This design was run with modified .lib files in place of the original ASAP7 PDK's. Gate delays, capacitances and power were changed (see the excerpt below), so these are not the results of the original ASAP7. The PDK's .lef, .gds and wire RC files are unchanged.

### config.mk
export PLATFORM = asap7
export DESIGN_NAME = r200memarb
export DESIGN_NICKNAME = d
export VERILOG_FILES = /design/src/rtl/r200memarb_pkg.sv /design/src/rtl/r200memarb_wdog.sv /design/src/rtl/r200memarb.sv
export SDC_FILE = /design/constraint.sdc
export NUM_CORES = 1
export LEC_CHECK = 0
export BC_NLDM_LIB_FILES = /design/modified/asap7sc7p5t_AO_RVT_FF_nldm_211120.lib /design/modified/asap7sc7p5t_INVBUF_RVT_FF_nldm_220122.lib /design/modified/asap7sc7p5t_OA_RVT_FF_nldm_211120.lib /design/modified/asap7sc7p5t_SIMPLE_RVT_FF_nldm_211120.lib /design/modified/asap7sc7p5t_SEQ_RVT_FF_nldm_220123.lib
export BUFFER_PORTS_ARGS = -buffer_cell BUFx2_ASAP7_75t_R
export CORE_MARGIN = 0.5
export CORE_UTILIZATION = 25
export CORNER = BC
export DETAILED_ROUTE_END_ITERATION = 6
export PLACE_DENSITY = 0.46
export SYNTH_ARGS = -nofsm -noshare
export SYNTH_HDL_FRONTEND = slang
export SYNTH_SLANG_ARGS = --single-unit
export TNS_END_PERCENT = 5
### constraint.sdc
# times in ps, capacitances in fF
create_clock -name clk -period 490 [get_ports clk]
set_clock_uncertainty 15 [all_clocks]
set_input_delay 0 -clock clk [delete_from_list [all_inputs] [get_ports clk]]
set_output_delay 0 -clock clk [all_outputs]
set_load 2 [all_outputs]
### src/rtl/r200memarb_pkg.sv
//------------------------------------------------------------------------------
// r200memarb_pkg
//   Shared encodings and defaults for the r200 unified-memory arbiter.
//   Revision: 1.0
//------------------------------------------------------------------------------
`default_nettype none

`ifndef R200_CPU_VH
`define R200_CPU_VH
`define R200_ST_IDLE    2'd0
`define R200_ST_BUSY_I  2'd1
`define R200_ST_BUSY_D  2'd2
`define R200_STARVE_MAX 4
`define R200_TIMEOUT    64
`endif

package r200memarb_pkg;

    localparam logic [1:0] c_st_idle   = `R200_ST_IDLE;
    localparam logic [1:0] c_st_busy_i = `R200_ST_BUSY_I;
    localparam logic [1:0] c_st_busy_d = `R200_ST_BUSY_D;

endpackage

`default_nettype wire

### src/rtl/r200memarb_wdog.sv
//------------------------------------------------------------------------------
// r200memarb_wdog
//   8-bit watchdog; expire fires on the TIMEOUT-th enabled cycle after clr.
//   Revision: 1.0
//------------------------------------------------------------------------------
`default_nettype none

module r200memarb_wdog #(
    parameter int unsigned TIMEOUT = `R200_TIMEOUT
) (
    input  logic clk,
    input  logic rst,
    input  logic clr,
    input  logic en,
    output logic expire
);

    localparam logic [7:0] c_last = 8'(TIMEOUT - 1);

    logic [7:0] r_wcnt;

    always_ff @(posedge clk or negedge rst) begin
        if (!rst) begin
            r_wcnt <= '0;
        end else if (clr) begin
            r_wcnt <= '0;
        end else if (en) begin
            r_wcnt <= r_wcnt + 8'd1;
        end
    end

    assign expire = en && (r_wcnt == c_last);

endmodule

`default_nettype wire

### src/rtl/r200memarb.sv
//------------------------------------------------------------------------------
// r200memarb
//   Shares one single-ported memory between fetch and data requesters.
//   Revision: 1.0
//------------------------------------------------------------------------------
`default_nettype none

module r200memarb
    import r200memarb_pkg::*;
#(
    parameter int unsigned STARVE_MAX = `R200_STARVE_MAX,
    parameter int unsigned TIMEOUT    = `R200_TIMEOUT
) (
    input  logic        clk,
    input  logic        rst,
    input  logic        if_req,
    input  logic [31:0] if_addr,
    output logic        if_ready,
    output logic [31:0] if_rdata,
    input  logic        d_req,
    input  logic        d_we,
    input  logic [31:0] d_addr,
    input  logic [31:0] d_wdata,
    output logic        d_ready,
    output logic [31:0] d_rdata,
    output logic        m_req,
    output logic        m_we,
    output logic [31:0] m_addr,
    output logic [31:0] m_wdata,
    input  logic [31:0] m_rdata,
    input  logic        m_ack,
    output logic        err
);

    localparam logic [3:0] c_starve_max = 4'(STARVE_MAX);

    logic [1:0]  r_state;
    logic [1:0]  w_state_nxt;
    logic [3:0]  r_streak;
    logic        r_m_req;
    logic        r_m_we;
    logic [31:0] r_m_addr;
    logic [31:0] r_m_wdata;
    logic        r_err;
    logic        w_grant_i;
    logic        w_grant_d;
    logic        w_busy;
    logic        w_done;
    logic        w_expire;

    assign w_busy = (r_state == c_st_busy_i) || (r_state == c_st_busy_d);
    // Ack gates the watchdog enable, so an ack in the expiry cycle wins.
    assign w_done = w_busy && (m_ack || w_expire);

    r200memarb_wdog #(
        .TIMEOUT (TIMEOUT)
    ) u_wdog (
        .clk    (clk),
        .rst    (rst),
        .clr    (w_grant_i | w_grant_d),
        .en     (w_busy & ~m_ack),
        .expire (w_expire)
    );

    always_comb begin
        w_state_nxt = r_state;
        w_grant_i   = 1'b0;
        w_grant_d   = 1'b0;
        case (r_state)
            c_st_idle: begin
                if (d_req && (!if_req || (r_streak != c_starve_max))) begin
                    w_grant_d   = 1'b1;
                    w_state_nxt = c_st_busy_d;
                end else if (if_req) begin
                    w_grant_i   = 1'b1;
                    w_state_nxt = c_st_busy_i;
                end
            end
            c_st_busy_i, c_st_busy_d: begin
                if (w_done) begin
                    w_state_nxt = c_st_idle;
                end
            end
            default: w_state_nxt = c_st_idle;
        endcase
    end

    always_ff @(posedge clk or negedge rst) begin
        if (!rst) begin
            r_state   <= c_st_idle;
            r_streak  <= '0;
            r_m_req   <= 1'b0;
            r_m_we    <= 1'b0;
            r_m_addr  <= '0;
            r_m_wdata <= '0;
            r_err     <= 1'b0;
        end else begin
            r_state <= w_state_nxt;
            if (w_grant_i) begin
                r_m_req   <= 1'b1;
                r_m_we    <= 1'b0;
                r_m_addr  <= if_addr;
                r_m_wdata <= '0;
                r_streak  <= '0;
            end else if (w_grant_d) begin
                r_m_req   <= 1'b1;
                r_m_we    <= d_we;
                r_m_addr  <= d_addr;
                r_m_wdata <= d_wdata;
                if (if_req && (r_streak != c_starve_max)) begin
                    r_streak <= r_streak + 4'd1;
                end
            end else if (w_done) begin
                r_m_req <= 1'b0;
                r_m_we  <= 1'b0;
            end
            if (w_expire) begin
                r_err <= 1'b1;
            end
        end
    end

    assign if_ready = (r_state == c_st_busy_i) && w_done;
    assign d_ready  = (r_state == c_st_busy_d) && w_done;
    assign if_rdata = (if_ready && m_ack) ? m_rdata : '0;
    assign d_rdata  = (d_ready && m_ack) ? m_rdata : '0;

    assign m_req   = r_m_req;
    assign m_we    = r_m_we;
    assign m_addr  = r_m_addr;
    assign m_wdata = r_m_wdata;
    assign err     = r_err;

endmodule

`default_nettype wire

### asap7_excerpts/config.mk
# Excerpt of asap7/config.mk
# A value set with ?= is a default, which the design's own settings replace.
export DONT_USE_CELLS          = *x1p*_ASAP7* *xp*_ASAP7*
export DONT_USE_CELLS          += SDF* ICG*
export IO_PLACER_H             ?= M4
export IO_PLACER_V             ?= M5
export PLACE_DENSITY ?= 0.60
export MIN_ROUTING_LAYER       ?= M2
export MIN_CLK_ROUTING_LAYER   ?= M4
export MAX_ROUTING_LAYER       ?= M7
### asap7_excerpts/tech.lef
# Excerpt of asap7/lef/asap7_tech_1x_201209.lef
LAYER M1
  TYPE ROUTING ;
  DIRECTION VERTICAL ;
  PITCH 0.036 ;
  WIDTH 0.018 ;
END M1
LAYER M2
  TYPE ROUTING ;
  DIRECTION HORIZONTAL ;
  WIDTH 0.018 ;
  PITCH 0.045 0.036 ;
END M2
LAYER M3
  TYPE ROUTING ;
  DIRECTION VERTICAL ;
  PITCH 0.036 ;
  WIDTH 0.018 ;
END M3
LAYER M4
  TYPE ROUTING ;
  DIRECTION HORIZONTAL ;
  PITCH 0.048 ;
  WIDTH 0.024 ;
END M4
LAYER M5
  TYPE ROUTING ;
  DIRECTION VERTICAL ;
  PITCH 0.048 ;
  WIDTH 0.024 ;
END M5
LAYER M6
  TYPE ROUTING ;
  DIRECTION HORIZONTAL ;
  PITCH 0.064 ;
  WIDTH 0.032 ;
END M6
LAYER M7
  TYPE ROUTING ;
  DIRECTION VERTICAL ;
  PITCH 0.064 ;
  WIDTH 0.032 ;
  TYPE ROUTING ;
  DIRECTION VERTICAL ;
END M7
# Excerpt of asap7/lef/asap7sc7p5t_28_R_1x_220121a.lef
SITE asap7sc7p5t
  CLASS CORE ;
  SIZE 0.054 BY 0.270 ;
END asap7sc7p5t
### asap7_excerpts/setRC.tcl
# Excerpt of asap7/setRC.tcl
# kohm/um and fF/um, for estimates until the routed wires are extracted.
set_layer_rc -layer M2 -resistance 4.62311E-02 -capacitance 1.84542E-01
set_layer_rc -layer M3 -resistance 3.63251E-02 -capacitance 1.53955E-01
set_layer_rc -layer M4 -resistance 2.03083E-02 -capacitance 1.89434E-01
set_layer_rc -layer M5 -resistance 1.93005E-02 -capacitance 1.71593E-01
set_layer_rc -layer M6 -resistance 1.18619E-02 -capacitance 1.76146E-01
set_layer_rc -layer M7 -resistance 1.25311E-02 -capacitance 1.47030E-01
set_wire_rc -signal -resistance 3.23151E-02 -capacitance 1.73323E-01
set_wire_rc -clock -resistance 5.13971E-02 -capacitance 1.44549E-01
### asap7_excerpts/modified/cells.lib
/* modified .lib (not the original values) */
/* Excerpt of the modified library that the flow read. It holds, for a selection of cell families,
   the type with the most total area after synthesis (run 1). Some cells of the worst setup path
   after synthesis (run 1) are included. Some of that path's arcs have their delay table, with only
   the index points near the path's slews and loads. Of an arc's conditions, only those that set its
   delay on the path are kept. Further tables are examples, with their first few index points only.
   All files have the units and conditions of the first. Other cells, attributes and tables are
   omitted. */
/* /design/modified/asap7sc7p5t_AO_RVT_FF_nldm_211120.lib (modified) */
library (asap7sc7p5t_AO_RVT_FF_nldm_211120) {
  delay_model : table_lookup;
  capacitive_load_unit (1,ff);
  leakage_power_unit : "1pW";
  time_unit : "1ps";
  voltage_unit : "1V";
  input_threshold_pct_fall : 50;
  input_threshold_pct_rise : 50;
  nom_voltage : 0.77;
  output_threshold_pct_fall : 50;
  output_threshold_pct_rise : 50;
  slew_lower_threshold_pct_fall : 10;
  slew_lower_threshold_pct_rise : 10;
  slew_upper_threshold_pct_fall : 90;
  slew_upper_threshold_pct_rise : 90;
  lu_table_template (delay_template_7x7_x1) {
    variable_1 : input_net_transition;
    variable_2 : total_output_net_capacitance;
  }
  cell (AOI22x1_ASAP7_75t_R) {
    area : 0.1458;
    leakage_power () {
      value : 62.5785;
    }
    pin (Y) {
      direction : output;
      function : "(!A1 * !B1) + (!A1 * !B2) + (!A2 * !B1) + (!A2 * !B2)";
      timing () {
        related_pin : "B1";
        timing_sense : negative_unate;
        timing_type : combinational;
        when : "(!A1 * A2 * B2)";
        cell_rise (delay_template_7x7_x1) {
          index_1 ("10, 20, 40");
          index_2 ("0.72, 1.44, 2.88");
          values ( \
            "12.9043, 15.1791, 19.7109", \
            "15.4736, 17.9883, 22.6513", \
            "19.209, 22.2042, 27.6578" \
          );
        }
      }
    }
    pin (A1) {
      direction : input;
      capacitance : 1.27084;
    }
    pin (A2) {
      direction : input;
      capacitance : 1.41506;
    }
    pin (B1) {
      direction : input;
      capacitance : 1.16938;
    }
    pin (B2) {
      direction : input;
      capacitance : 1.32347;
    }
  }
}
/* /design/modified/asap7sc7p5t_INVBUF_RVT_FF_nldm_220122.lib (modified) */
library (asap7sc7p5t_INVBUF_RVT_FF_nldm_211120) {
  lu_table_template (delay_template_7x7_x1) {
    variable_1 : input_net_transition;
    variable_2 : total_output_net_capacitance;
  }
  power_lut_template (power_template_7x7_x1) {
    variable_1 : input_transition_time;
    variable_2 : total_output_net_capacitance;
  }
  cell (BUFx2_ASAP7_75t_R) {
    area : 0.0729;
    leakage_power () {
      value : 57.4059;
    }
    pin (Y) {
      direction : output;
      function : "A";
    }
    pin (A) {
      direction : input;
      capacitance : 0.588583;
    }
  }
  cell (BUFx6f_ASAP7_75t_R) {
    area : 0.1458;
    pin (Y) {
      direction : output;
      function : "A";
      timing () {
        related_pin : "A";
        timing_sense : positive_unate;
        timing_type : combinational;
        cell_fall (delay_template_7x7_x1) {
          index_1 ("5, 10, 20, 40");
          index_2 ("2.88, 5.76, 11.52, 23.04");
          values ( \
            "13.7613, 15.6857, 18.9198, 24.6568", \
            "15.7708, 17.6812, 20.9391, 26.6646", \
            "19.3999, 21.3399, 24.5381, 30.2604", \
            "24.6085, 26.6562, 30.0027, 35.8484" \
          );
        }
      }
    }
    pin (A) {
      direction : input;
      capacitance : 1.35982;
    }
  }
  cell (INVx1_ASAP7_75t_R) {
    area : 0.04374;
    leakage_power () {
      value : 27.3976;
    }
    pin (Y) {
      direction : output;
      function : "!A";
      timing () {
        related_pin : "A";
        timing_sense : negative_unate;
        timing_type : combinational;
        cell_rise (delay_template_7x7_x1) {
          index_1 ("5, 10, 20");
          index_2 ("0.72, 1.44");
          values ( \
            "6.58952, 9.09509", \
            "8.46473, 11.2287", \
            "11.1185, 14.7899" \
          );
        }
      }
      internal_power () {
        related_pin : "A";
        rise_power (power_template_7x7_x1) {
          index_1 ("5, 10");
          index_2 ("0.72, 1.44");
          values ( \
            "0.168603, 0.173646", \
            "0.162336, 0.165371" \
          );
        }
      }
    }
    pin (A) {
      direction : input;
      capacitance : 0.711065;
    }
  }
}
/* /design/modified/asap7sc7p5t_OA_RVT_FF_nldm_211120.lib (modified) */
library (asap7sc7p5t_OA_RVT_FF_nldm_211120) {
  lu_table_template (delay_template_7x7_x1) {
    variable_1 : input_net_transition;
    variable_2 : total_output_net_capacitance;
  }
  cell (OA21x2_ASAP7_75t_R) {
    area : 0.10206;
    leakage_power () {
      value : 79.3233;
    }
    pin (Y) {
      direction : output;
      function : "(A1 * B) + (A2 * B)";
      timing () {
        related_pin : "B";
        timing_sense : positive_unate;
        timing_type : combinational;
        when : "(A1 * !A2)";
        cell_rise (delay_template_7x7_x1) {
          index_1 ("5, 10, 20");
          index_2 ("1.44, 2.88");
          values ( \
            "18.0049, 20.8364", \
            "19.024, 21.8537", \
            "21.0141, 23.8398" \
          );
        }
      }
    }
    pin (A1) {
      direction : input;
      capacitance : 0.476135;
    }
    pin (A2) {
      direction : input;
      capacitance : 0.499337;
    }
    pin (B) {
      direction : input;
      capacitance : 0.489967;
    }
  }
}
/* /design/modified/asap7sc7p5t_SIMPLE_RVT_FF_nldm_211120.lib (modified) */
library (asap7sc7p5t_SIMPLE_RVT_FF_nldm_250407) {
  lu_table_template (delay_template_7x7) {
    variable_1 : input_net_transition;
    variable_2 : total_output_net_capacitance;
  }
  power_lut_template (power_template_7x7) {
    variable_1 : input_transition_time;
    variable_2 : total_output_net_capacitance;
  }
  cell (AND2x2_ASAP7_75t_R) {
    area : 0.08748;
    cell_leakage_power : 82.2506;
    leakage_power () {
      value : 82.2506;
    }
    pin (Y) {
      direction : output;
      function : "(A * B)";
      internal_power () {
        related_pin : "B";
        rise_power (power_template_7x7) {
          index_1 ("5, 10");
          index_2 ("1.44, 2.88, 5.76");
          values ( \
            "0.692969, 0.71611, 0.738383", \
            "0.68249, 0.702718, 0.727244" \
          );
        }
      }
    }
    pin (A) {
      direction : input;
      capacitance : 0.548561;
    }
    pin (B) {
      direction : input;
      capacitance : 0.559701;
    }
  }
  cell (AND3x1_ASAP7_75t_R) {
    area : 0.08748;
    pin (Y) {
      direction : output;
      function : "(A * B * C)";
      timing () {
        related_pin : "B";
        timing_sense : positive_unate;
        timing_type : combinational;
        cell_fall (delay_template_7x7) {
          index_1 ("10, 20");
          index_2 ("0.72, 1.44, 2.88");
          values ( \
            "15.9932, 18.4608, 22.9563", \
            "19.41, 21.9391, 26.489" \
          );
        }
      }
    }
    pin (A) {
      direction : input;
      capacitance : 0.633722;
    }
    pin (B) {
      direction : input;
      capacitance : 0.594074;
    }
    pin (C) {
      direction : input;
      capacitance : 0.626054;
    }
  }
  cell (NAND2x1_ASAP7_75t_R) {
    area : 0.08748;
    cell_leakage_power : 49.6555;
    leakage_power () {
      value : 49.6555;
    }
    pin (Y) {
      direction : output;
      function : "(!A) + (!B)";
      timing () {
        related_pin : "A";
        timing_sense : negative_unate;
        timing_type : combinational;
        cell_rise (delay_template_7x7) {
          index_1 ("5, 10, 20");
          index_2 ("0.72, 1.44");
          values ( \
            "11.0896, 13.9528", \
            "13.4334, 16.3137", \
            "17.5808, 21.008" \
          );
        }
      }
    }
    pin (A) {
      direction : input;
      capacitance : 0.960292;
    }
    pin (B) {
      direction : input;
      capacitance : 0.961689;
    }
  }
  cell (NOR3x1_ASAP7_75t_R) {
    area : 0.16038;
    cell_leakage_power : 22.7887;
    leakage_power () {
      value : 22.7887;
    }
    pin (Y) {
      direction : output;
      function : "(!A * !B * !C)";
      timing () {
        related_pin : "A";
        timing_sense : negative_unate;
        timing_type : combinational;
        cell_rise (delay_template_7x7) {
          index_1 ("5, 10, 20");
          index_2 ("0.72, 1.44, 2.88");
          values ( \
            "6.94205, 9.07792, 13.1841", \
            "8.35196, 10.5165, 14.6341", \
            "10.1333, 12.9826, 17.7045" \
          );
        }
      }
    }
    pin (A) {
      direction : input;
      capacitance : 1.2343;
    }
    pin (B) {
      direction : input;
      capacitance : 1.20098;
    }
    pin (C) {
      direction : input;
      capacitance : 1.16719;
    }
  }
  cell (OR3x1_ASAP7_75t_R) {
    area : 0.08748;
    cell_leakage_power : 42.956;
    leakage_power () {
      value : 42.956;
    }
    pin (Y) {
      direction : output;
      function : "(A) + (B) + (C)";
      timing () {
        related_pin : "A";
        timing_sense : positive_unate;
        timing_type : combinational;
        cell_rise (delay_template_7x7) {
          index_1 ("5, 10");
          index_2 ("0.72, 1.44");
          values ( \
            "8.08828, 9.77354", \
            "9.22768, 10.9151" \
          );
        }
      }
    }
    pin (A) {
      direction : input;
      capacitance : 0.503345;
    }
    pin (B) {
      direction : input;
      capacitance : 0.472154;
    }
    pin (C) {
      direction : input;
      capacitance : 0.497626;
    }
  }
  cell (TIEHIx1_ASAP7_75t_R) {
    area : 0.04374;
    cell_leakage_power : 0.406478;
    leakage_power () {
      value : 0.406478;
    }
    pin (H) {
      direction : output;
      function : "1";
    }
  }
  cell (XOR2x2_ASAP7_75t_R) {
    area : 0.16038;
    cell_leakage_power : 108.827;
    leakage_power () {
      value : 108.827;
    }
    pin (Y) {
      direction : output;
      function : "(A * !B) + (!A * B)";
      timing () {
        related_pin : "A";
        timing_sense : non_unate;
        timing_type : combinational;
        cell_rise (delay_template_7x7) {
          index_1 ("5, 10, 20");
          index_2 ("1.44, 2.88");
          values ( \
            "25.5833, 28.4465", \
            "27.2084, 30.0762", \
            "30.0346, 32.9048" \
          );
        }
      }
    }
    pin (A) {
      direction : input;
      capacitance : 0.85641;
    }
    pin (B) {
      direction : input;
      capacitance : 0.930296;
    }
  }
}
/* /design/modified/asap7sc7p5t_SEQ_RVT_FF_nldm_220123.lib (modified) */
library (asap7sc7p5t_SEQ_RVT_FF_nldm_220123) {
  lu_table_template (delay_template_7x7) {
    variable_1 : input_net_transition;
    variable_2 : total_output_net_capacitance;
  }
  power_lut_template (passive_power_template_7x1) {
    variable_1 : input_transition_time;
  }
  cell (DFFASRHQNx1_ASAP7_75t_R) {
    area : 0.37908;
    leakage_power () {
      value : 80.0818;
    }
    pin (QN) {
      direction : output;
      function : "IQN";
      timing () {
        related_pin : "CLK";
        timing_sense : non_unate;
        timing_type : rising_edge;
        cell_fall (delay_template_7x7) {
          index_1 ("5, 10");
          index_2 ("0.72, 1.44");
          values ( \
            "33.2354, 36.801", \
            "34.6297, 38.1999" \
          );
        }
      }
    }
    pin (CLK) {
      direction : input;
      capacitance : 0.49812;
      internal_power () {
        when : "(!D * !RESETN * !SETN * !QN)";
        rise_power (passive_power_template_7x1) {
          index_1 ("5, 10, 20");
          values ( \
            "0.52851, 0.520863, 0.513456" \
          );
        }
      }
    }
    pin (D) {
      direction : input;
      capacitance : 0.617195;
    }
    pin (RESETN) {
      direction : input;
      capacitance : 0.79488;
    }
    pin (SETN) {
      direction : input;
      capacitance : 1.15282;
    }
    ff (IQN,IQNN) {
      clear : "!SETN";
      clocked_on : "CLK";
      next_state : "!D";
      preset : "!RESETN";
    }
  }
}
The following results are with the modified .lib, not the original.
Use of the excerpt's cells after synthesis (run 1) --
Instances and area:
- DFFASRHQNx1 | number 81, area 30.705 µm²
- AND2x2 | number 71, area 6.211 µm²
- INVx1 | number 107, area 4.680 µm²
- AOI22x1 | number 32, area 4.666 µm²
- OA21x2 | number 32, area 3.266 µm²
- BUFx2 | number 24, area 1.750 µm²
- AND3x1 | number 10, area 0.875 µm²
- NAND2x1 | number 7, area 0.612 µm²
- OR3x1 | number 7, area 0.612 µm²
- XOR2x2 | number 3, area 0.481 µm²
- BUFx6f | number 3, area 0.437 µm²
- NOR3x1 | number 2, area 0.321 µm²
- TIEHIx1 | number 1, area 0.044 µm²
- types not in the excerpt (18) | number 78, area 9.302 µm²
- all cells | number 458, area 63.962 µm²

Worst setup path after synthesis (run 1), arc by arc --
No wires, ideal clock.
Start of the path: path kind register -> register, launch clock arrival 0.0 ps
Arc by arc:
- DFFASRHQNx1 | arc CLK -> QN, edge in and out rise -> fall, input transition 0.0 ps, output load 1.36 fF, arc delay 35.0 ps
- BUFx6f | arc A -> Y, edge in and out fall -> fall, input transition 16.8 ps, output load 7.26 fF, arc delay 21.0 ps
- AND3x1 | arc B -> Y, edge in and out fall -> fall, input transition 11.6 ps, output load 1.01 fF, arc delay 17.5 ps
- OA31x2 | arc B1 -> Y, edge in and out fall -> fall, input transition 9.6 ps, output load 2.06 fF, arc delay 24.1 ps
- BUFx6f | arc A -> Y, edge in and out fall -> fall, input transition 12.5 ps, output load 11.08 fF, arc delay 21.6 ps
- BUFx12f | arc A -> Y, edge in and out fall -> fall, input transition 15.2 ps, output load 11.69 fF, arc delay 20.3 ps
- AOI22x1 | arc B1 -> Y, edge in and out fall -> rise, input transition 11.3 ps, output load 0.49 fF, arc delay 12.5 ps
- OA21x2 | arc B -> Y, edge in and out rise -> rise, input transition 17.2 ps, output load 0.62 fF, arc delay 18.8 ps
At the end point: data arrival time 170.9 ps, required time 461.6 ps, slack 290.7 ps

The following results are with the modified .lib, not the original.
==> impl_results.md, run 1 <==
* Status: completed
* Max cap viols at 0
* Chip width at 17.0 um
* Antenna Nets Post-Route at 0
* Synthesized flop and latch total at 81
* Synth cell types at 31
* CTS resizes at 0
* Worst-path clk slew at 25 ps
* Final nets at 1,280
* Drt drc at 0
* Row cnt at 59
* Final period util at 0.734
* Vias in the first global route at ~6,400
* Kind of critical path: flip-flop to flip-flop
* Cell Area, Synth at 64.0 um^2
* WL M4 at 184 um
* Critical path's slowest cell: OAI21x1
* Fin. max-slew vios at 0
* WL M2 at 667 um
* Crit. End Element: flip-flop
* Clk Latency, worst-skew pair at ~57 ps
* Share of cells above drive strength 1 at 0.670
* Relative slew slack at 0.258
* HPWL after detailed placement at 1350 um
* Vias post-DR at 7,011
* Startpoint types: flip-flop
* DR iter-0 viols at 87
* Synth Area per Inst at 0.140 um^2
* Number of iterations in the first detailed-routing pass at 2
* Fin. Hold Viols at 0
* Drt wl/cell at 1.58 um
* Die height at 17.0 um
* Ports at between 200 and 300
* CP top delay family: compound AO/OA/AOI/OAI gates
* RePlAce Congestion at ~0.54
* Largest net degree at the start of global routing at 44
* Post-CTS Setup Inserts at 0
* GR Util All Layers at 0.0765
* CP max FO at 41
* Routed vias/inst at 5.53
* # hold bufs at CTS at 183
* Initial Util at 0.252
* Ant diodes at 0
* H-tree Lvls at 3
* Cts bufs inserted at 9
* Area contributors post-synth: DFFASRHQNx1, AND2x2, INVx1
* Commonest non-fill, non-tap cell in the layout: BUFx2
* CTS tree: built
* Syn Inst Count at 458
* Synth top area share at 0.480
* Power Total at 2010 uW
* Final worst slack at 130 ps
* FILL cells at ~1,400
* Fmax at 2.78 GHz
* Clock sinks at 81
* GRT Residual Overflow at 0
* CP dominant cell by count: BUFx2
* First-pass GRT wire length at 2840 um
* Area Growth Syn to Fin at 80.3%
* Yosys warns at 1
* Port Buffer Count at 266
* Root buf cell: BUFx4
* Min Tclk post-route at between 300 and 400 ps
* RSZ-0062 raised after global routing: no
* WHS at 0.378 ps
* Seq/Total Area, Yosys at 0.480
* Worst-Margin Slew at 237 ps
* Die area at 289 um^2
* Clock Path Buffers at 2
* Post-Place Setup Slack at 176 ps
* Pwr dens at 17,500 nW/um^2
* Worst hold path class: primary input to flip-flop
* Data arrival, critical path at 392 ps
* WP buf/inv at 4
* Crit path required time at 522 ps
* P_leak at between 0.03 and 0.04 uW
* VDD IR max at approximately 0.0039 V
* Crit-path max cell delay at 75 ps
* Total wire length at 2000 um
* Final setup viols at 0
* Core Box Area at 254 um^2
* Commonest non-fill, non-tap cells in the layout: BUFx2, INVx1, DFFASRHQNx1, TIEHIx1, AND2x2
* M3 wire len at 1050 um
* Setup TNS at 0 ps
* Area leader, netlist: DFFASRHQNx1
* Cell Chain, Critical Path: AND2x4 > OAI21x1 > BUFx3 > AOI22x1 > OA21x2 > BUFx2 > BUFx2 > BUFx2
==> final timing paths <==
check / startpoint / to / slack (ps) / cells after the start
setup reg to reg: r_state[0] / m_addr[16] / 130 / 8
hold / removal: if_addr[3] / m_addr[3] / 0.4 / 6
min in group asynchronous: rst / m_addr[19] / 4 / 5
setup / recovery: r_state[0] / m_addr[16] / 130 / 8
max in group asynchronous: rst / m_wdata[19] / 409 / 5
hold reg to reg: err / err / 23 / 1
==> cell families after synthesis <==
group           Yosys count  synth area share
buf+inv                 142             0.125
flops                    81             0.480
compound gates          114             0.217
other cells               1          0.000684
simple gates            116             0.167
xor+xnor                  4            0.0100
==> final cells by class <==
| class | instances | area [um^2] | share of cell area |
|---|---|---|---|
| timing repair buffer | 632 | 46.1 | 0.400 |
| sequential | 81 | 30.7 | 0.266 |
| multi-input combinational | 234 | 25.2 | 0.219 |
| inverter | 107 | 4.68 | 0.0406 |
| tie | 81 | 3.54 | 0.0307 |
| tap | 118 | 3.44 | 0.0298 |
| clock buffer | 11 | 1.31 | 0.0114 |
| clock inverter | 4 | 0.292 | 0.00253 |
==> sequential cells by signal, summed over array words and instances, names as in the netlist <==
name / cells
r_state: 2
m_addr: 32
m_wdata: 32
u_wdog.r_wcnt: 8
m_we: 1
err: 1
r_streak: 4
m_req: 1
==> cell usage after synthesis, drive strengths merged <==
master and instances:
XOR2 3, OR2 6, INV 107, NOR3 2, OA211 5, AND2 72, AO31 1, NAND3 2
DFFASRHQN 81, AOI22 32, TIEHI 1, OR4 5, OA21 32, AO21 8, OR5 1, XNOR2 1
NAND2 8, AND3 10, AND4 3, BUF 35, AO32 31, OR3 7, OA31 2, OAI21 3
==> per-layer routing <==
layer / track usage / vias up / part of all wire
M1: - / 2784 / -
M2: 0.146 / 3666 / 0.33
M3: 0.169 / 411 / 0.52
M4: 0.0241 / 150 / 0.092
M5: 0.0328 / 0 / 0.051
M6: 0 / 0 / 0
M7: 0 / - / 0
==> per-stage QoR <==
stage,utilization,std cells,instance area [um^2]
after floorplan,-,538,67.5
after global placement,0.344,891,87.3
after detailed placement,0.344,891,87.3
after CTS,0.403,1089,102
after global routing,0.454,1268,115
final,0.454,1268,115
==> power breakdown <==
part           switching, uW  internal (uW)
clock                   88.3           94.9
sequential              76.6            616
combinational            428            710
==> worst min-delay path, delay by kind of cell <==
family	cells	cell delay (ps)
compound gates	1	17
buf+inv	5	70
Note: power is estimated with default switching activity, not from simulation.
==> run 2: changes to the inputs <==
- ABC_AREA: default -> 1
- PLACE_DENSITY: 0.46 -> 0.45
- clock period: 490 -> 360 ps (I/O delays scaled with it)
The following results are with the modified .lib, not the original.
==> impl_results.md, run 2 <==
* Min Tclk post-route at 296 ps
* Max cap viols at 0
* Final setup viols at 0
* Root buf cell: BUFx4
* CP max FO at 33
* Syn Inst Count at 650
* P_leak at 0.0395 uW
* Synth top area share at 0.408
* Drt wl/cell at 1.34 um
* Commonest non-fill, non-tap cells in the layout: BUFx2, INVx1, NOR2x1, DFFASRHQNx1, TIEHIx1
* Crit path required time at 392 ps
* Share of cells above drive strength 1 at 0.521
* Row cnt at 64
* Synthesized flop and latch total at 81
* Cell Chain, Critical Path: NAND2x2 > NOR2x2 > BUFx3 > AOI21x1 > BUFx2 > NOR2x1 > BUFx2 > OAI21x1 > BUFx2
* Vias in the first global route at 6,964
* Ant diodes at 0
* Clock Path Buffers at 2
* # hold bufs at CTS at between 200 and 250
* Synth cell types at 22
* FFs w/ async S/R, synth at 1.00
* Clk Latency, worst-skew pair at 59 ps
* Worst-path clk slew at 24 ps
* Status: completed
* CTS tree: built
* Pwr dens at ~20,000 nW/um^2
* Final nets at 1,549
* VDD IR max at 0.00405 V
* Fmax at 3.37 GHz
* Setup TNS at 0 ps
* FILL cells at 1,646
* GRT Residual Overflow at 0
* Relative slew slack at 0.537
* Synth Area per Inst at 0.116 um^2
* Post-CTS Setup Inserts at 0
* DR iter-0 viols at just over 70
* Worst hold path class: primary input to flip-flop
* Clock sinks at 81
* Power Total at 2670 uW
* Fin. Hold Viols at 0
* Critical path's slowest cell: BUFx3
* Most frequent cell after synthesis: INVx1
* Vias post-DR at 7,873
* Kind of critical path: flip-flop to flip-flop
* HPWL after detailed placement at 1320 um
* H-tree Lvls at 3
* Ports at roughly 270
* Fin. max-slew vios at 0
* Core Box Area at between 200 and 300 um^2
* CP dominant cell by count: BUFx2
* CP top delay family: buffers and inverters
* Most used DFF post-synth: DFFASRHQNx1
* Area leader, netlist: DFFASRHQNx1
* Seq/Total Area, Yosys at 0.408
* Yosys warns at 1
* Final period util at 0.823
* WP buf/inv at 4
* Number of iterations in the first detailed-routing pass at 4
* Total wire length at 2070 um
* Die area at about 340 um^2
* Antenna Nets Post-Route at 0
* Cts bufs inserted at 9
* Largest net degree at the start of global routing at 81
* Commonest non-fill, non-tap cell in the layout: BUFx2
* Top post-synthesis cells by count: INVx1, NOR2x1, DFFASRHQNx1, OAI21x1, NAND2x1
* RePlAce Congestion at 0.535
* Initial Util at 0.252
* Startpoint types: flip-flop
* RSZ-0062 raised after global routing: no
* GR Util All Layers at 0.0717
* Data arrival, critical path at roughly 330 ps
* Worst-Margin Slew at 148 ps
* Crit. End Element: flip-flop
* Routed vias/inst at slightly above 5
* Area contributors post-synth: DFFASRHQNx1, NOR2x1, INVx1
* Chip width at 18.4 um
* Crit-path max cell delay at 56 ps
* Die height at 18.4 um
* Cell Area, Synth at 75.3 um^2
* Area Growth Syn to Fin at 77.8%
* Drt drc at 0
* Port Buffer Count at ~270
* First-pass GRT wire length at 3170 um
[run 2: cell count changes in the layout (fill, tap and decap cells not counted), sizes merged, moves of 25 or more]
cell / delta
AO32: -31
BUF: +70
OA21: -26
NOR2: +172
INV: +71
AND2: -69
AO21: +25
NAND2: +37
AOI21: +37
OAI21: +43
AOI22: -32
[run 2: final cells by class]
cell class	instances	area (um^2)	area share
timing repair buffer	703	51.7	0.386
tie	81	3.54	0.0265
tap	128	3.73	0.0279
sequential	81	30.7	0.229
inverter	177	7.77	0.0581
multi-input combinational	362	34.6	0.258
clock buffer	10	1.09	0.00817
clock inverter	6	0.758	0.00566
[run 2: report_power, final]
group | switching, uW | leakage [uW] | internal, uW
sequential | 94.4 | 0.00380 | 848
combinational | 673 | 0.0348 | 801
clock | 138 | 0.000905 | 114
total | 905 | 0.0395 | 1760
[run 2: routing by layer]
layer | routed length [um] | track usage
M2 | 811 | 0.164
M3 | 1000 | 0.136
M4 | 179 | 0.0296
M5 | 81 | 0.0221
M6 | 0 | 0
M7 | 0 | 0
[run 2: cell families (layout without fill, tap and decap cells)]
group                  count (synthesis)  in the layout  share of synthesized area
XOR/XNOR                               2              2                    0.00426
other                                  1             81                   0.000581
flip-flops                            81             81                      0.408
buffers and inverters                206            896                      0.132
AO/OA/AOI/OAI                        122            122                      0.175
AND/OR/NAND/NOR                      238            238                      0.280
[run 2: path summary, 6_finish.rpt]
path | startpoint | endpoint | slack, ps | depth (start not counted)
max | r_state[1] | m_addr[10] | 64 | 9
max in group asynchronous | rst | m_addr[1] | 244 | 8
max reg2reg | r_state[1] | m_addr[10] | 64 | 9
min reg2reg | m_req | m_req | 21 | 1
min | d_addr[15] | m_addr[15] | 0.2 | 8
min in group asynchronous | rst | r_streak[1] | 5 | 7
[run 2: stage by stage]
| stage | cell area, um^2 | hold WS, ps | std cells | worst slack (ps) | utilization |
|---|---|---|---|---|---|
| finish | 134 | 0.169 | 1548 | 63.7 | 0.448 |
| global route | 134 | 0.747 | 1548 | 54.6 | 0.448 |
| CTS | 120 | -46.3 | 1352 | 67.5 | 0.400 |
| detailed placement | 101 | 5.02 | 1106 | 102 | 0.338 |
| global placement | 101 | 4.87 | 1106 | 102 | 0.338 |
| floorplan | 78.8 | -30.4 | 730 | 135 | - |
[run 2: tightest hold or removal path, stage by stage]
cell,delay (ps)
BUFx2,12
BUFx2,15
INVx1,8
AOI21x1,7
NOR2x1,7
BUFx2,15
OAI21x1,7
BUFx2,15
==> run 3: changes to the inputs <==
- PLACE_DENSITY: 0.45 -> 0.46
- clock period: 360 -> 260 ps (I/O delays scaled with it)
The following results are with the modified .lib, not the original.
==> impl_results.md, run 3 (synthesis gave the netlist of run 2 again) <==
* Status: finished with violations
* Failing checks: negative hold slack
* CP max FO at 36
* Max cap viols at 0
* Antenna Nets Post-Route at 0
* Final period util at 0.973
* Ports at 267
* Pwr dens at approximately 27,000 nW/um^2
* Cell area after placement at between 100 and 150 um^2
* Power Total at 3740 uW
* Core Box Area at 299 um^2
* CTS tree: built
* Drt drc at 0
* Vias in the first global route at 6,906
* GR Util All Layers at 0.0676
* Die height at roughly 18 um
* Power Internal at 2480 uW
* Largest net degree at the start of global routing at 82
* Clock sinks at approximately 80
* P_leak at 0.0416 uW
* Sequential share of power at 0.348
* Fin. max-slew vios at 0
* Data arrival, critical path at 286 ps
* Relative slew slack at 0.517
* Root buf cell: BUFx4
* WHS at -0.268 ps
* First-pass GRT wire length at ~3000 um
* Min Tclk post-route at 253 ps
* Switching power at 1260 uW
* Commonest non-fill, non-tap cell in the layout: BUFx2
* Chip width at 18.4 um
* Startpoint types: flip-flop
* GRT Residual Overflow at 0
* Cts bufs inserted at 9
* Initial Util at 0.252
* Port Buffer Count at 266
* Final setup viols at 0
* Drt wl/cell at 1.34 um
* Worst hold stages at 6
* Setup TNS at 0 ps
* VDD IR max at 0.00744 V
* Post-route design area at 137 um^2
* RePlAce Congestion at 0.539
* DR iter-0 viols at 131
* Number of iterations in the first detailed-routing pass at 2
* Share of cells above drive strength 1 at 0.529
* HPWL after detailed placement at 1350 um
* Clock Path Buffers at 2
* Total wire length at 2110 um
* Clk Latency, worst-skew pair at 59 ps
* RSZ-0062 raised after global routing: yes
* Ant diodes at 0
* Worst-Margin Slew at 155 ps
* Final design utilization at 0.459
* H-tree Lvls at 3
* Commonest non-fill, non-tap cells in the layout: BUFx2, INVx1, NOR2x1, DFFASRHQNx1, TIEHIx1
* Combinational Power Share at 0.537
* Die area at 337 um^2
* Worst hold path class: primary input to flip-flop
* Clock share of power at 0.115
* Fmax at 3.95 GHz
* Depth of the most critical reg-to-reg path at 7
* Routed vias/inst at just over 5
* Sw Share at 0.336
* FILL cells at 1,561
* Final nets at 1,567
* Crit path required time at 293 ps
* Kind of critical path: flip-flop to flip-flop
* Vias post-DR at 8,012
* Fin. Hold Viols at 1
* Crit. End Element: flip-flop
* Area Growth Syn to Fin at 82.0%
* Worst-path clk slew at 26 ps
* Row cnt at 64
## run 3: stage by stage
stage	setup slack, ps	hold WS, ps	cells
global placement	31.9	4.91	1112
global route	-2.82	0.368	1566
floorplan	34.7	-30.4	730
finish	6.92	-0.268	1566
CTS	1.41	-48.4	1357
detailed placement	30.0	5.10	1112
## run 3: critical path: stages (launching register included)
cell and delay [ps]:
DFFASRHQNx1 53, NAND2x2 32, BUFx3 22, AOI21x1 15, BUFx6f 32, NOR2x1 16
AO21x1 18, BUFx2 16
## run 3: final timing paths
check                              end  slack, ps        from
max in group asynchronous    m_addr[2]        161         rst
max reg2reg                 m_wdata[8]          7  r_state[0]
min reg2reg                      m_req         21       m_req
min in group asynchronous  m_wdata[25]         10         rst
min                         m_wdata[3]       -0.3  d_wdata[3]
max                         m_wdata[8]          7  r_state[0]
## run 3: metal layers
layer	part of all wire	vias to the layer above	global-route usage	routed length (um)
M4	0.080	126	0.0236	168
M5	0.038	0	0.0205	81
M6	0	0	0	0
M7	0	-	0	0
M3	0.49	426	0.137	1040
M1	-	3367	-	-
M2	0.39	4093	0.149	817
## run 3: final cells by class
cell class	instances	area, um^2	area share
clock buffers	11	1.56	0.0114
multi-input cells	362	34.6	0.253
tie cells	81	3.54	0.0259
inverters	177	7.80	0.0570
well taps	128	3.73	0.0273
repair buffers	721	54.1	0.395
flip-flops and latches	81	30.7	0.224
clock inverters	5	0.948	0.00692
## run 3: power by group through the flow
stage	Clock (uW)	Sequential, uW	Combinational [uW]
5_1_grt	452	1310	2100
3_5_place_dp	0	1330	1580
4_1_cts	440	1300	1840
2_1_floorplan	0	1310	1050
6_report	431	1300	2010
3_3_place_gp	0	1320	1580
## run 3: repair_timing
action                                 in CTS  in global routing
hold buffers                              229                203
setup endpoints to repair                   0                 63
endpoints found under the hold margin     162                 78
setup buffers                               0                  5
